<file path="src/rtl/fir_seq_pkg.sv">
// Shared types and helpers for the FIR window sequencer.
// Holds the FSM state encoding and modulo pointer arithmetic.
package fir_seq_pkg;

    typedef enum logic [1:0] {
        IDLE = 2'd0,
        SEQ  = 2'd1,
        DONE = 2'd2
    } seq_state_t;

    localparam int DEF_TAPS      = 1021;
    localparam int DEF_DEPTH     = 1536;
    localparam int DEF_AW        = 11;
    localparam int DEF_SEQ_EXTRA = 2;
    localparam int DEF_CAP_DLY   = 1;
    localparam int SEQ_LEN       = DEF_TAPS + DEF_SEQ_EXTRA;

    function automatic int unsigned seq_len(
        input int unsigned taps,
        input int unsigned extra
    );
        return taps + extra;
    endfunction

    // Operands are assumed already reduced, so one conditional fold suffices.
    function automatic int unsigned mod_add(
        input int unsigned a,
        input int unsigned b,
        input int unsigned depth
    );
        int unsigned s;
        s = a + b;
        if (s >= depth) s = s - depth;
        return s;
    endfunction

    function automatic int unsigned mod_sub(
        input int unsigned a,
        input int unsigned b,
        input int unsigned depth
    );
        return (a >= b) ? (a - b) : (a + depth - b);
    endfunction

endpackage

</file>
<file path="src/rtl/fir_seq_ctrl_if.sv">
// Bundle between sample source, queue RAM, band filter and sequencer.
// The slave side is the sequencer; the master side is its environment.
interface fir_seq_ctrl_if #(
    parameter int AW = 11
);
    logic          smpl_vld;
    logic [15:0]   filt_rght;
    logic [15:0]   filt_lft;
    logic          wr_en;
    logic [AW-1:0] wr_ptr;
    logic [AW-1:0] rd_ptr;
    logic          sequencing;
    logic [15:0]   rght_out;
    logic [15:0]   lft_out;
    logic          out_vld;
    logic          full;
    logic          overrun;

    modport master (
        output smpl_vld, filt_rght, filt_lft,
        input  wr_en, wr_ptr, rd_ptr, sequencing,
        input  rght_out, lft_out, out_vld, full, overrun
    );

    modport slave (
        input  smpl_vld, filt_rght, filt_lft,
        output wr_en, wr_ptr, rd_ptr, sequencing,
        output rght_out, lft_out, out_vld, full, overrun
    );
endinterface

</file>
<file path="src/rtl/fir_seq_ctrl_circ_ptr.sv">
// Modulo-DEPTH address pointer with increment and parallel load.
// Load wins over increment.
module circ_ptr
    import fir_seq_pkg::*;
#(
    parameter int DEPTH = 8,
    parameter int AW    = 3
) (
    input  logic          clk,
    input  logic          rst_n,
    input  logic          inc,
    input  logic          load,
    input  logic [AW-1:0] load_val,
    output logic [AW-1:0] ptr
);

    always_ff @(posedge clk or negedge rst_n) begin
        if (!rst_n) begin
            ptr <= '0;
        end else if (load) begin
            ptr <= load_val;
        end else if (inc) begin
            ptr <= AW'(mod_add(32'(ptr), 32'd1, unsigned'(DEPTH)));
        end
    end

endmodule

</file>
<file path="src/rtl/fir_seq_ctrl.sv">
// Window sequencer for the shared-ROM FIR: tracks queue pointers, runs one
// convolution window per sample and captures the settled filter result.
module fir_seq_ctrl
    import fir_seq_pkg::*;
#(
    parameter int TAPS      = DEF_TAPS,
    parameter int DEPTH     = DEF_DEPTH,
    parameter int AW        = DEF_AW,
    parameter int SEQ_EXTRA = DEF_SEQ_EXTRA,
    parameter int CAP_DLY   = DEF_CAP_DLY
) (
    input  logic          clk,
    input  logic          rst_n,
    fir_seq_ctrl_if.slave bus
);

    localparam int SEQ_N = int'(seq_len(TAPS, SEQ_EXTRA));
    localparam int SW    = $clog2(SEQ_N + 1);
    localparam int DW    = $clog2(CAP_DLY + 1);
    localparam int CW    = $clog2(TAPS + 1);

    seq_state_t    state, state_n;
    logic [SW-1:0] seq_cnt, seq_n;
    logic [DW-1:0] dly_cnt, dly_n;
    logic [CW-1:0] count, cnt_n;
    logic          pending, pend_n;
    logic          overrun, ovr_n;
    logic          start, cap;
    logic          out_vld, full;
    logic [15:0]   rght_q, lft_q;
    logic [AW-1:0] wr_ptr, rd_ptr;
    logic [AW-1:0] wr_new, base, rd_start;

    assign wr_new   = AW'(mod_add(32'(wr_ptr), 32'd1, unsigned'(DEPTH)));
    assign base     = bus.smpl_vld ? wr_new : wr_ptr;
    assign rd_start = AW'(mod_sub(32'(base), unsigned'(TAPS), unsigned'(DEPTH)));
    assign cnt_n    = (bus.smpl_vld && count != CW'(TAPS)) ? count + 1'b1 : count;

    circ_ptr #(.DEPTH(DEPTH), .AW(AW)) u_wr (
        .clk      (clk),
        .rst_n    (rst_n),
        .inc      (bus.smpl_vld),
        .load     (1'b0),
        .load_val ('0),
        .ptr      (wr_ptr)
    );

    // Start value is loaded once per window; later writes never move it.
    circ_ptr #(.DEPTH(DEPTH), .AW(AW)) u_rd (
        .clk      (clk),
        .rst_n    (rst_n),
        .inc      (state == SEQ),
        .load     (start),
        .load_val (rd_start),
        .ptr      (rd_ptr)
    );

    always_comb begin
        state_n = state;
        seq_n   = seq_cnt;
        dly_n   = dly_cnt;
        pend_n  = pending;
        ovr_n   = overrun;
        start   = 1'b0;
        cap     = 1'b0;
        unique case (state)
            IDLE: begin
                if (bus.smpl_vld && cnt_n == CW'(TAPS)) start = 1'b1;
            end
            SEQ: begin
                seq_n = seq_cnt + 1'b1;
                if (seq_cnt == SW'(SEQ_N - 1)) begin
                    state_n = DONE;
                    dly_n   = '0;
                end
            end
            DONE: begin
                dly_n = dly_cnt + 1'b1;
                if (dly_cnt == DW'(CAP_DLY - 1)) begin
                    cap     = 1'b1;
                    state_n = IDLE;
                    if (pending || bus.smpl_vld) start = 1'b1;
                end
            end
            default: state_n = IDLE;
        endcase
        if (start) begin
            state_n = SEQ;
            seq_n   = '0;
            pend_n  = 1'b0;
        end
        // A sample during a busy window queues one request; a second overruns.
        if (bus.smpl_vld && state != IDLE) begin
            if (pending) ovr_n = 1'b1;
            if (!start)  pend_n = 1'b1;
        end
    end

    always_ff @(posedge clk or negedge rst_n) begin
        if (!rst_n) begin
            state   <= IDLE;
            seq_cnt <= '0;
            dly_cnt <= '0;
            pending <= 1'b0;
            overrun <= 1'b0;
            count   <= '0;
            full    <= 1'b0;
            out_vld <= 1'b0;
            rght_q  <= '0;
            lft_q   <= '0;
        end else begin
            state   <= state_n;
            seq_cnt <= seq_n;
            dly_cnt <= dly_n;
            pending <= pend_n;
            overrun <= ovr_n;
            count   <= cnt_n;
            full    <= (cnt_n == CW'(TAPS));
            out_vld <= cap;
            if (cap) begin
                rght_q <= bus.filt_rght;
                lft_q  <= bus.filt_lft;
            end
        end
    end

    assign bus.wr_en      = bus.smpl_vld;
    assign bus.wr_ptr     = wr_ptr;
    assign bus.rd_ptr     = rd_ptr;
    assign bus.sequencing = (state == SEQ);
    assign bus.rght_out   = rght_q;
    assign bus.lft_out    = lft_q;
    assign bus.out_vld    = out_vld;
    assign bus.full       = full;
    assign bus.overrun    = overrun;

endmodule

</file>
<file path="src/flat_wrapper.sv">
// flat-port wrapper written by rule: the top's interface ports become plain ports
module fir_seq_ctrl_flat import fir_seq_pkg::*;
#(
    parameter int TAPS      = DEF_TAPS,
    parameter int DEPTH     = DEF_DEPTH,
    parameter int AW        = DEF_AW,
    parameter int SEQ_EXTRA = DEF_SEQ_EXTRA,
    parameter int CAP_DLY   = DEF_CAP_DLY
)
  (clk, rst_n, bus_smpl_vld, bus_filt_rght, bus_filt_lft, bus_wr_en, bus_wr_ptr, bus_rd_ptr, bus_sequencing, bus_rght_out, bus_lft_out, bus_out_vld, bus_full, bus_overrun);
  fir_seq_ctrl_if #(.AW(AW)) bus_i ();
  input  logic clk;
  input  logic rst_n;
  input wire logic [$bits(bus_i.smpl_vld)-1:0] bus_smpl_vld;
  input wire logic [$bits(bus_i.filt_rght)-1:0] bus_filt_rght;
  input wire logic [$bits(bus_i.filt_lft)-1:0] bus_filt_lft;
  output wire logic [$bits(bus_i.wr_en)-1:0] bus_wr_en;
  output wire logic [$bits(bus_i.wr_ptr)-1:0] bus_wr_ptr;
  output wire logic [$bits(bus_i.rd_ptr)-1:0] bus_rd_ptr;
  output wire logic [$bits(bus_i.sequencing)-1:0] bus_sequencing;
  output wire logic [$bits(bus_i.rght_out)-1:0] bus_rght_out;
  output wire logic [$bits(bus_i.lft_out)-1:0] bus_lft_out;
  output wire logic [$bits(bus_i.out_vld)-1:0] bus_out_vld;
  output wire logic [$bits(bus_i.full)-1:0] bus_full;
  output wire logic [$bits(bus_i.overrun)-1:0] bus_overrun;
  assign bus_i.smpl_vld = bus_smpl_vld;
  assign bus_i.filt_rght = bus_filt_rght;
  assign bus_i.filt_lft = bus_filt_lft;
  assign bus_wr_en = bus_i.wr_en;
  assign bus_wr_ptr = bus_i.wr_ptr;
  assign bus_rd_ptr = bus_i.rd_ptr;
  assign bus_sequencing = bus_i.sequencing;
  assign bus_rght_out = bus_i.rght_out;
  assign bus_lft_out = bus_i.lft_out;
  assign bus_out_vld = bus_i.out_vld;
  assign bus_full = bus_i.full;
  assign bus_overrun = bus_i.overrun;
  fir_seq_ctrl #(.TAPS(TAPS), .DEPTH(DEPTH), .AW(AW), .SEQ_EXTRA(SEQ_EXTRA), .CAP_DLY(CAP_DLY)) u_core (.clk(clk), .rst_n(rst_n), .bus(bus_i));
endmodule
</file>
<file path="config.mk">
export PLATFORM = ihp-sg13g2
export DESIGN_NAME = fir_seq_ctrl_flat
export DESIGN_NICKNAME = d
export VERILOG_FILES = /design/src/rtl/fir_seq_pkg.sv /design/src/rtl/fir_seq_ctrl_if.sv /design/src/rtl/fir_seq_ctrl_circ_ptr.sv /design/src/rtl/fir_seq_ctrl.sv /design/src/flat_wrapper.sv
export SDC_FILE = /design/constraint.sdc
export NUM_CORES = 1
export LEC_CHECK = 0
export ABC_AREA = 0
export BUFFER_PORTS_ARGS = -buffer_cell sg13g2_buf_2
export CAP_MARGIN = 30
export CORE_MARGIN = 24
export CORE_UTILIZATION = 54
export DETAILED_ROUTE_END_ITERATION = 10
export PLACE_DENSITY = 0.82
export SLEW_MARGIN = 10
export SYNTH_ARGS = -nofsm -noshare
export SYNTH_HDL_FRONTEND = slang
export SYNTH_SLANG_ARGS = --single-unit
</file>
<file path="constraint.sdc">
create_clock -name clk -period 1.3 [get_ports clk]
set_input_delay 0.195 -clock clk [delete_from_list [all_inputs] [get_ports clk]]
set_output_delay 0.195 -clock clk [all_outputs]
set_load 0.1 [all_outputs]
</file>
<file path="ihp-sg13g2_excerpts/config.mk">
# Some lines of ihp-sg13g2/config.mk
# The design's config.mk overrides what is set with ?=.
export DONT_USE_CELLS += \
sg13g2_lgcp_1 \
sg13g2_sighold \
sg13g2_slgcp_1 \
sg13g2_dfrbp_2
export CORE_MARGIN ?= 17.5
export PLACE_DENSITY ?= 0.65
export MIN_ROUTING_LAYER    ?= Metal2
export MAX_ROUTING_LAYER    ?= Metal5
</file>
<file path="ihp-sg13g2_excerpts/tech.lef">
# Some lines of ihp-sg13g2/lef/sg13g2_tech.lef
LAYER Metal2
  TYPE ROUTING ;
  DIRECTION VERTICAL ;
  PITCH 0.48 ;
  WIDTH 0.20 ;
END Metal2
LAYER Metal3
  TYPE ROUTING ;
  DIRECTION HORIZONTAL ;
  PITCH 0.42 ;
  WIDTH 0.20 ;
END Metal3
LAYER Metal4
  TYPE ROUTING ;
  DIRECTION VERTICAL ;
  PITCH 0.48 ;
  WIDTH 0.20 ;
END Metal4
LAYER Metal5
  TYPE ROUTING ;
  DIRECTION HORIZONTAL ;
  PITCH 0.42 ;
  WIDTH 0.20 ;
END Metal5
# Some lines of ihp-sg13g2/lef/sg13g2_stdcell.lef
SITE CoreSite
  CLASS CORE ;
  SIZE 0.48 BY 3.78 ;
END CoreSite
</file>
<file path="ihp-sg13g2_excerpts/setRC.tcl">
# Some lines of ihp-sg13g2/setRC.tcl
# Resistance in kohm and capacitance in pF, per um of wire. Final timing uses extracted values instead.
set_layer_rc -layer Metal2 -resistance 2.53519E-03 -capacitance 1.69121E-04
set_layer_rc -layer Metal3 -resistance 1.54329E-03 -capacitance 1.82832E-04
set_layer_rc -layer Metal4 -resistance 6.31424E-04 -capacitance 1.66454E-04
set_layer_rc -layer Metal5 -resistance 6.84051E-04 -capacitance 8.57431E-05
set_wire_rc -signal -resistance 2.07259E-03 -capacitance 1.73072E-04
set_wire_rc -clock -resistance 2.48603E-03 -capacitance 1.44812E-04
</file>
<file path="ihp-sg13g2_excerpts/cells.lib">
/* An excerpt, not the whole library; the values are those that the flow read. It holds, for a
   selection of cell families, the type with the most instances after synthesis. It also covers part
   of the worst setup path after layout. Delay tables are given for some arcs of that path, cut to
   the rows and columns near its slews and loads. Further tables are examples, with their first few
   index points only. Other cells, attributes and tables are omitted. */
/* ihp-sg13g2/lib/sg13g2_stdcell_typ_1p20V_25C.lib */
library (sg13g2_stdcell_typ_1p20V_25C) {
  delay_model : table_lookup;
  capacitive_load_unit (1,pf);
  leakage_power_unit : "1pW";
  time_unit : "1ns";
  voltage_unit : "1V";
  nom_temperature : 25;
  nom_voltage : 1.2;
  operating_conditions (sg13g2_stdcell_typ_1p20V_25C) {
    process : 1;
    temperature : 25;
    voltage : 1.2;
  }
  power_lut_template (POWER_7x7ds1) {
    variable_1 : input_transition_time;
    variable_2 : total_output_net_capacitance;
  }
  lu_table_template (TIMING_DELAY_7x7ds1) {
    variable_1 : input_net_transition;
    variable_2 : total_output_net_capacitance;
  }
  power_lut_template (passive_POWER_7x1ds1) {
    variable_1 : input_transition_time;
  }
  cell (sg13g2_a21oi_1) {
    area : 9.072;
    pin (Y) {
      direction : "output";
      function : "!((A1*A2)+B1)";
      timing () {
        related_pin : "A2";
        timing_sense : negative_unate;
        timing_type : combinational;
        cell_rise (TIMING_DELAY_7x7ds1) {
          index_1 ("0.0966, 0.174");
          index_2 ("0.001, 0.0234");
          values ( \
            "0.0831245, 0.219637", \
            "0.100136, 0.247476" \
          );
        }
      }
    }
    pin (A1) {
      direction : "input";
      capacitance : 0.00301392;
      rise_capacitance : 0.00298592;
      fall_capacitance : 0.00304192;
    }
    pin (A2) {
      direction : "input";
      capacitance : 0.00304949;
      rise_capacitance : 0.00309582;
      fall_capacitance : 0.00300316;
    }
    pin (B1) {
      direction : "input";
      capacitance : 0.00287829;
      rise_capacitance : 0.0029488;
      fall_capacitance : 0.00280779;
    }
  }
  cell (sg13g2_dfrbpq_1) {
    area : 48.9888;
    cell_leakage_power : 510.516;
    pin (Q) {
      direction : "output";
      function : "IQ";
      timing () {
        related_pin : "CLK";
        timing_sense : non_unate;
        timing_type : rising_edge;
        cell_rise (TIMING_DELAY_7x7ds1) {
          index_1 ("0.0186, 0.0966");
          index_2 ("0.001, 0.0234");
          values ( \
            "0.156312, 0.221556", \
            "0.193883, 0.259702" \
          );
        }
      }
    }
    pin (CLK) {
      direction : "input";
      capacitance : 0.00276968;
      rise_capacitance : 0.00296935;
      fall_capacitance : 0.00253673;
      internal_power () {
        rise_power (passive_POWER_7x1ds1) {
          index_1 ("0.0186, 0.0966");
          values ( \
            "0.0110468, 0.0106605" \
          );
        }
      }
    }
    pin (D) {
      direction : "input";
      capacitance : 0.00141962;
      rise_capacitance : 0.00140953;
      fall_capacitance : 0.00142972;
    }
    pin (RESET_B) {
      direction : "input";
      capacitance : 0.00508666;
      rise_capacitance : 0.00509659;
      fall_capacitance : 0.00507838;
    }
    ff (IQ,IQN) {
      clear : "RESET_B'";
      clocked_on : "CLK";
      next_state : "D";
    }
  }
  cell (sg13g2_mux2_1) {
    area : 18.144;
    cell_leakage_power : 246.339;
    pin (X) {
      direction : "output";
      function : "(!S*A0)+(S*A1)";
      internal_power () {
        related_pin : "S";
        rise_power (POWER_7x7ds1) {
          index_1 ("0.0186, 0.0966, 0.174");
          index_2 ("0.001, 0.0234, 0.039");
          values ( \
            "0.00907677, 0.00945737, 0.00948487", \
            "0.00898543, 0.00934673, 0.00940513", \
            "0.00895423, 0.00924473, 0.00930633" \
          );
        }
      }
    }
    pin (A0) {
      direction : "input";
      capacitance : 0.00278055;
      rise_capacitance : 0.00282301;
      fall_capacitance : 0.00273808;
    }
    pin (A1) {
      direction : "input";
      capacitance : 0.00288461;
      rise_capacitance : 0.0029269;
      fall_capacitance : 0.00284232;
    }
    pin (S) {
      direction : "input";
      capacitance : 0.00505031;
      rise_capacitance : 0.00509659;
      fall_capacitance : 0.00500403;
    }
  }
  cell (sg13g2_nand2_1) {
    area : 7.2576;
    cell_leakage_power : 81.2456;
    pin (Y) {
      direction : "output";
      function : "!(A*B)";
    }
    pin (A) {
      direction : "input";
      capacitance : 0.00288593;
      rise_capacitance : 0.00292764;
      fall_capacitance : 0.00284422;
    }
    pin (B) {
      direction : "input";
      capacitance : 0.00297812;
      rise_capacitance : 0.00309603;
      fall_capacitance : 0.0028602;
    }
  }
  cell (sg13g2_nor2_1) {
    area : 7.2576;
    cell_leakage_power : 82.9235;
    pin (Y) {
      direction : "output";
      function : "!(A+B)";
    }
    pin (A) {
      direction : "input";
      capacitance : 0.00304068;
      rise_capacitance : 0.00301218;
      fall_capacitance : 0.00306918;
    }
    pin (B) {
      direction : "input";
      capacitance : 0.00291906;
      rise_capacitance : 0.00299277;
      fall_capacitance : 0.00284534;
    }
  }
  cell (sg13g2_nor4_2) {
    area : 21.7728;
    pin (Y) {
      direction : "output";
      function : "!(A+B+C+D)";
      timing () {
        related_pin : "A";
        timing_sense : negative_unate;
        timing_type : combinational;
        cell_rise (TIMING_DELAY_7x7ds1) {
          index_1 ("0.0966, 0.174, 0.3294");
          index_2 ("0.001, 0.0468");
          values ( \
            "0.13666, 0.41212", \
            "0.153314, 0.431654", \
            "0.175937, 0.465974" \
          );
        }
      }
    }
    pin (A) {
      direction : "input";
      capacitance : 0.00575888;
      rise_capacitance : 0.00569235;
      fall_capacitance : 0.0058254;
    }
    pin (B) {
      direction : "input";
      capacitance : 0.00571716;
      rise_capacitance : 0.00569981;
      fall_capacitance : 0.0057345;
    }
    pin (C) {
      direction : "input";
      capacitance : 0.00567206;
      rise_capacitance : 0.00570015;
      fall_capacitance : 0.00564397;
    }
    pin (D) {
      direction : "input";
      capacitance : 0.00553397;
      rise_capacitance : 0.00571868;
      fall_capacitance : 0.00534926;
    }
  }
  cell (sg13g2_o21ai_1) {
    area : 9.072;
    pin (Y) {
      direction : "output";
      function : "!((A1+A2)*B1)";
      timing () {
        related_pin : "A2";
        timing_sense : negative_unate;
        timing_type : combinational;
        cell_fall (TIMING_DELAY_7x7ds1) {
          index_1 ("0.0186, 0.0966, 0.174");
          index_2 ("0.001, 0.0234");
          values ( \
            "0.0393224, 0.133673", \
            "0.0625656, 0.168741", \
            "0.0752713, 0.197652" \
          );
        }
      }
    }
    pin (A1) {
      direction : "input";
      capacitance : 0.00337155;
      rise_capacitance : 0.00346418;
      fall_capacitance : 0.00327892;
    }
    pin (A2) {
      direction : "input";
      capacitance : 0.0033406;
      rise_capacitance : 0.00352754;
      fall_capacitance : 0.00315366;
    }
    pin (B1) {
      direction : "input";
      capacitance : 0.00320963;
      rise_capacitance : 0.00329962;
      fall_capacitance : 0.00311964;
    }
  }
  cell (sg13g2_xnor2_1) {
    area : 14.5152;
    cell_leakage_power : 194.767;
    pin (Y) {
      direction : "output";
      function : "!(A^B)";
    }
    pin (A) {
      direction : "input";
      capacitance : 0.00562179;
      rise_capacitance : 0.00565498;
      fall_capacitance : 0.0055886;
    }
    pin (B) {
      direction : "input";
      capacitance : 0.00508831;
      rise_capacitance : 0.00510961;
      fall_capacitance : 0.00506701;
    }
  }
}
</file>
# --- The excerpt's cells in the synthesized netlist ---
synth_cells_by_type:
  columns: ["lib_cell", "n", "area_um2"]
  rows:
  - ["dfrbpq_1", 81, 3968.1]
  - ["mux2_1", 35, 635.0]
  - ["nor2_1", 32, 232.2]
  - ["xnor2_1", 23, 333.8]
  - ["nand2_1", 19, 137.9]
  - ["o21ai_1", 17, 154.2]
  - ["a21oi_1", 10, 90.7]
  - ["nor4_2", 1, 21.8]
  - ["types not in the excerpt (25)", 106, 1161.1]
  - ["all cells", 324, 6734.9]

# --- Cell delays on the worst setup path of the routed design ---
# With extracted wires. A load is pins plus wire; the timer also models wire resistance, so a delay can differ from the table's value at that load.
layout_launch:
  path_type: "flip-flop to flip-flop"
  launch_clk_at_ns: 0.3295
layout_arcs:
  columns: ["lib_cell", "arc", "edges", "input_wire_delay_ns", "in_slew_ns", "fanout", "load_pF", "arc_delay_ns", "out_arrival_ns"]
  rows:
  - ["dfrbpq_1", "CLK to Q", "rise to rise", 0.0000, 0.0330, 5, 0.0216, 0.2234, 0.5528]
  - ["nand4_1", "B to Y", "rise to fall", 0.0002, 0.0950, 3, 0.0136, 0.2001, 0.7531]
  - ["nor4_2", "A to Y", "fall to rise", 0.0001, 0.1821, 2, 0.0108, 0.2138, 0.9671]
  - ["nor2_2", "B to Y", "rise to fall", 0.0002, 0.1528, 6, 0.0280, 0.1135, 1.0807]
  - ["buf_1", "A to X", "fall to fall", 0.0006, 0.0803, 7, 0.0325, 0.1551, 1.2365]
  - ["a21oi_1", "A2 to Y", "fall to rise", 0.0004, 0.1063, 1, 0.0043, 0.1056, 1.3424]
  - ["o21ai_1", "A2 to Y", "rise to fall", 0.0000, 0.0681, 1, 0.0039, 0.0673, 1.4097]
layout_path_end:
  arrival_time_ns: 1.4097
  t_required_ns: 1.5116
  path_slack_ns: 0.1018

==> metrics <==
global-route wire length before repair 19,900 um; max-slew violations 0; critical-path cell list nand4_1, nor4_2, nor2_2, buf_1, a21oi_1, o21ai_1; DIE AREA 25,500 um^2; Design Power 7.85 mW; clk buf depth 2; Overflow after GRT 0; GRT Total Usage 6.88%; CTS tree built; Final Wtd Congestion 0.567; CP max FO 7; Die X 160 um; synthesized instance count 324; Pleak 285 nW; layout cell share with drive strength beyond 1 29.3%; vias in the first global route 2,875; endpoints failing setup 0; clk slew on worst S/H paths 0.04 ns; max incr delay on CP 0.22 ns; Pre-Repair DR Iteration Count 4; count of standard-cell rows 28; Tapcells 0; max-fanout violation count 1; number of clock sinks 81; Slew Limit Headroom 87.3%; WL final 12,700 um; CP required 1.51 ns; cts hold-fix bufs 0; fin util 70.0%; synthesized cell area 6740 um^2; drt drc 0; failing checks max-fanout violations; Initial DRC Count 174; drt wl/cell 27.2 um; CTS buffer count 17; worst-case vdd ir drop 16.0 mV; period utilization 92.2%; RSZ-0062 raised after global routing false; Netlist cell types 33; initial core utilization 57.1%; Final nets 489; Via density 5.92; CP Capture Type flop; sequential share of the synthesized area 58.9%; port bufs 93; die height 160 um; actual slew at the worst max-slew pin 0.318 ns; outcome finished with violations; largest net degree at the start of global routing 17; via count 2,764; Hold Crit Class input port to flop; cell area power density 952 nW/um^2; number of fill cells 500; crit path launch type flop; crit path DAT 1.41 ns; #FFs+latches synth 81; Post-Route Setup TNS 0 ns; HPWL after detailed placement 10,000 um; Primary FF master, synth dfrbpq_1; Clock Skew 0.00314 ns; CTS Root Cell buf_4; Fin. Hold Viols 0; max frequency 835 MHz; WS Path Type flop to flop; syn nets 359; core footprint 11,800 um^2; Area Growth Syn to Fin 22.4%; initial antenna violation count 0; # IOs 94; n_diodes 0; Worst-Skew Late Latency 0.33 ns; max-cap check violation count 0; # H-tree levels 4; antenna-violating nets left 0; crit path max-delay cell type dfrbpq_1; mean area per synthesized cell 20.8 um^2; minimum clock period 1.20 ns; Ys Warns 1
==> cell usage after synthesis, types with 2 or more instances <==
cell / count / area, um^2
nor4_1: 3 / 32.7
nand3b_1: 2 / 25.4
nand4_1: 8 / 87.1
nand2_1: 19 / 138
buf_8: 3 / 70.8
inv_1: 10 / 54.4
or3_1: 2 / 25.4
nand3_1: 15 / 136
nand2b_1: 8 / 72.6
a22oi_1: 4 / 43.4
or2_1: 2 / 18.1
nor3_2: 2 / 32.7
xor2_1: 17 / 247
and2_1: 8 / 72.6
and3_1: 2 / 25.4
buf_2: 4 / 36.3
nor3_1: 3 / 27.2
or2_2: 2 / 21.8
o21ai_1: 17 / 154
xnor2_1: 23 / 334
a21oi_1: 10 / 90.7
buf_4: 2 / 29.0
buf_1: 2 / 14.5
mux2_1: 35 / 635
dfrbpq_1: 81 / 3970
nor2_1: 32 / 232
nor2_2: 2 / 21.8
==> metal layers <==
layer | vias up | routed length [um] | global-route usage (%)
Metal2 | 1261 | 7640 | 19.3
Metal5 | - | 0 | 0
Metal1 | 1452 | - | -
Metal4 | 0 | 262 | 0.192
Metal3 | 51 | 4810 | 9.22
==> per-stage QoR <==
step                      hold slack, ns  cell area, um^2  worst slack, ns  cells
after floorplan                    0.256             6750          0.00656    324
after global placement             0.273             7760            0.129    434
after detailed placement           0.281             7760           0.0936    434
after CTS                         0.0368             8230           0.0503    466
after global routing              0.0233             8250          0.00108    467
final                             0.0506             8250            0.102    467
==> final cells by class <==
cell class | instances | area, um^2 | share of cell area [%]
flip-flops and latches | 81 | 3980 | 48.3
multi-input cells | 222 | 2570 | 31.1
repair buffers | 122 | 1170 | 14.2
clock buffers | 17 | 392 | 4.75
clock inverters | 15 | 81.6 | 0.990
inverters | 10 | 54.4 | 0.660
==> registers in the layout, indices dropped and copies added (netlist names) <==
name and count:
u_core.bus.full 1, u_core.bus.lft_out 16, u_core.bus.out_vld 1, u_core.bus.overrun 1, u_core.bus.rght_out 16, u_core.count 10, u_core.dly_cnt 1, u_core.pending 1
u_core.seq_cnt 10, u_core.state 2, u_core.u_rd.ptr 11, u_core.u_wr.ptr 11
==> kinds of logic after synthesis <==
logic type      after synthesis  share of synthesized area [%]
compound gates               33                           4.69
xor+xnor                     40                           8.62
buf+inv                      21                           3.04
flops                        81                           58.9
mux                          35                           9.43
simple gates                114                           15.3
==> power by group <==
| group | switching [mW] | internal, mW | total [mW] |
|---|---|---|---|
| clock network | 0.671 | 0.962 | 1.63 |
| registers | 0.353 | 4.03 | 4.39 |
| logic | 1.27 | 0.558 | 1.83 |
==> worst max-delay path: cells and delay by family (launching register included) <==
kind | cells | cell delay [ns]
compound gates | 2 | 0.18
buf+inv | 1 | 0.16
flops | 1 | 0.22
simple gates | 3 | 0.52
==> timing repair <==
item | in CTS | in global routing
setup endpoints to repair | 0 | 4
setup buffers | 0 | 1
gates resized for setup | 0 | 2
==> cell usage in the layout (no fill, tap or decap) <==
cell       n
a21o_1     1
a21oi_1   10
a221oi_1   1
a22oi_1    4
and2_1     8
and3_1     2
and4_1     1
and4_2     1
buf_1     19
buf_2     95
buf_4      3
buf_8     22
dfrbpq_1  73
dfrbpq_2   8
inv_1     25
mux2_1    35
nand2_1   19
nand2b_1   8
nand3_1   15
nand3b_1   2
nand4_1    8
nor2_1    31
nor2_2     3
nor2b_1    1
nor3_1     3
nor3_2     2
nor4_1     3
nor4_2     1
o21ai_1   17
or2_1      2
or2_2      2
or3_1      2
xnor2_1   23
xor2_1    17
==> worst paths after layout <==
path	start	endpoint	slack, ns	cells after the start
max in group asynchronous	rst_n	u_core.bus.rght_out[1]	0.73	3
max reg2reg	u_core.count[5]	u_core.u_rd.ptr[1]	0.10	6
min reg2reg	u_core.count[8]	u_core.count[8]	0.29	1
min	bus_filt_lft[15]	u_core.bus.lft_out[15]	0.05	2
max	u_core.count[5]	u_core.u_rd.ptr[1]	0.10	6
min in group asynchronous	rst_n	u_core.u_rd.ptr[8]	0.10	1
Power figures use the tool's default switching activity.
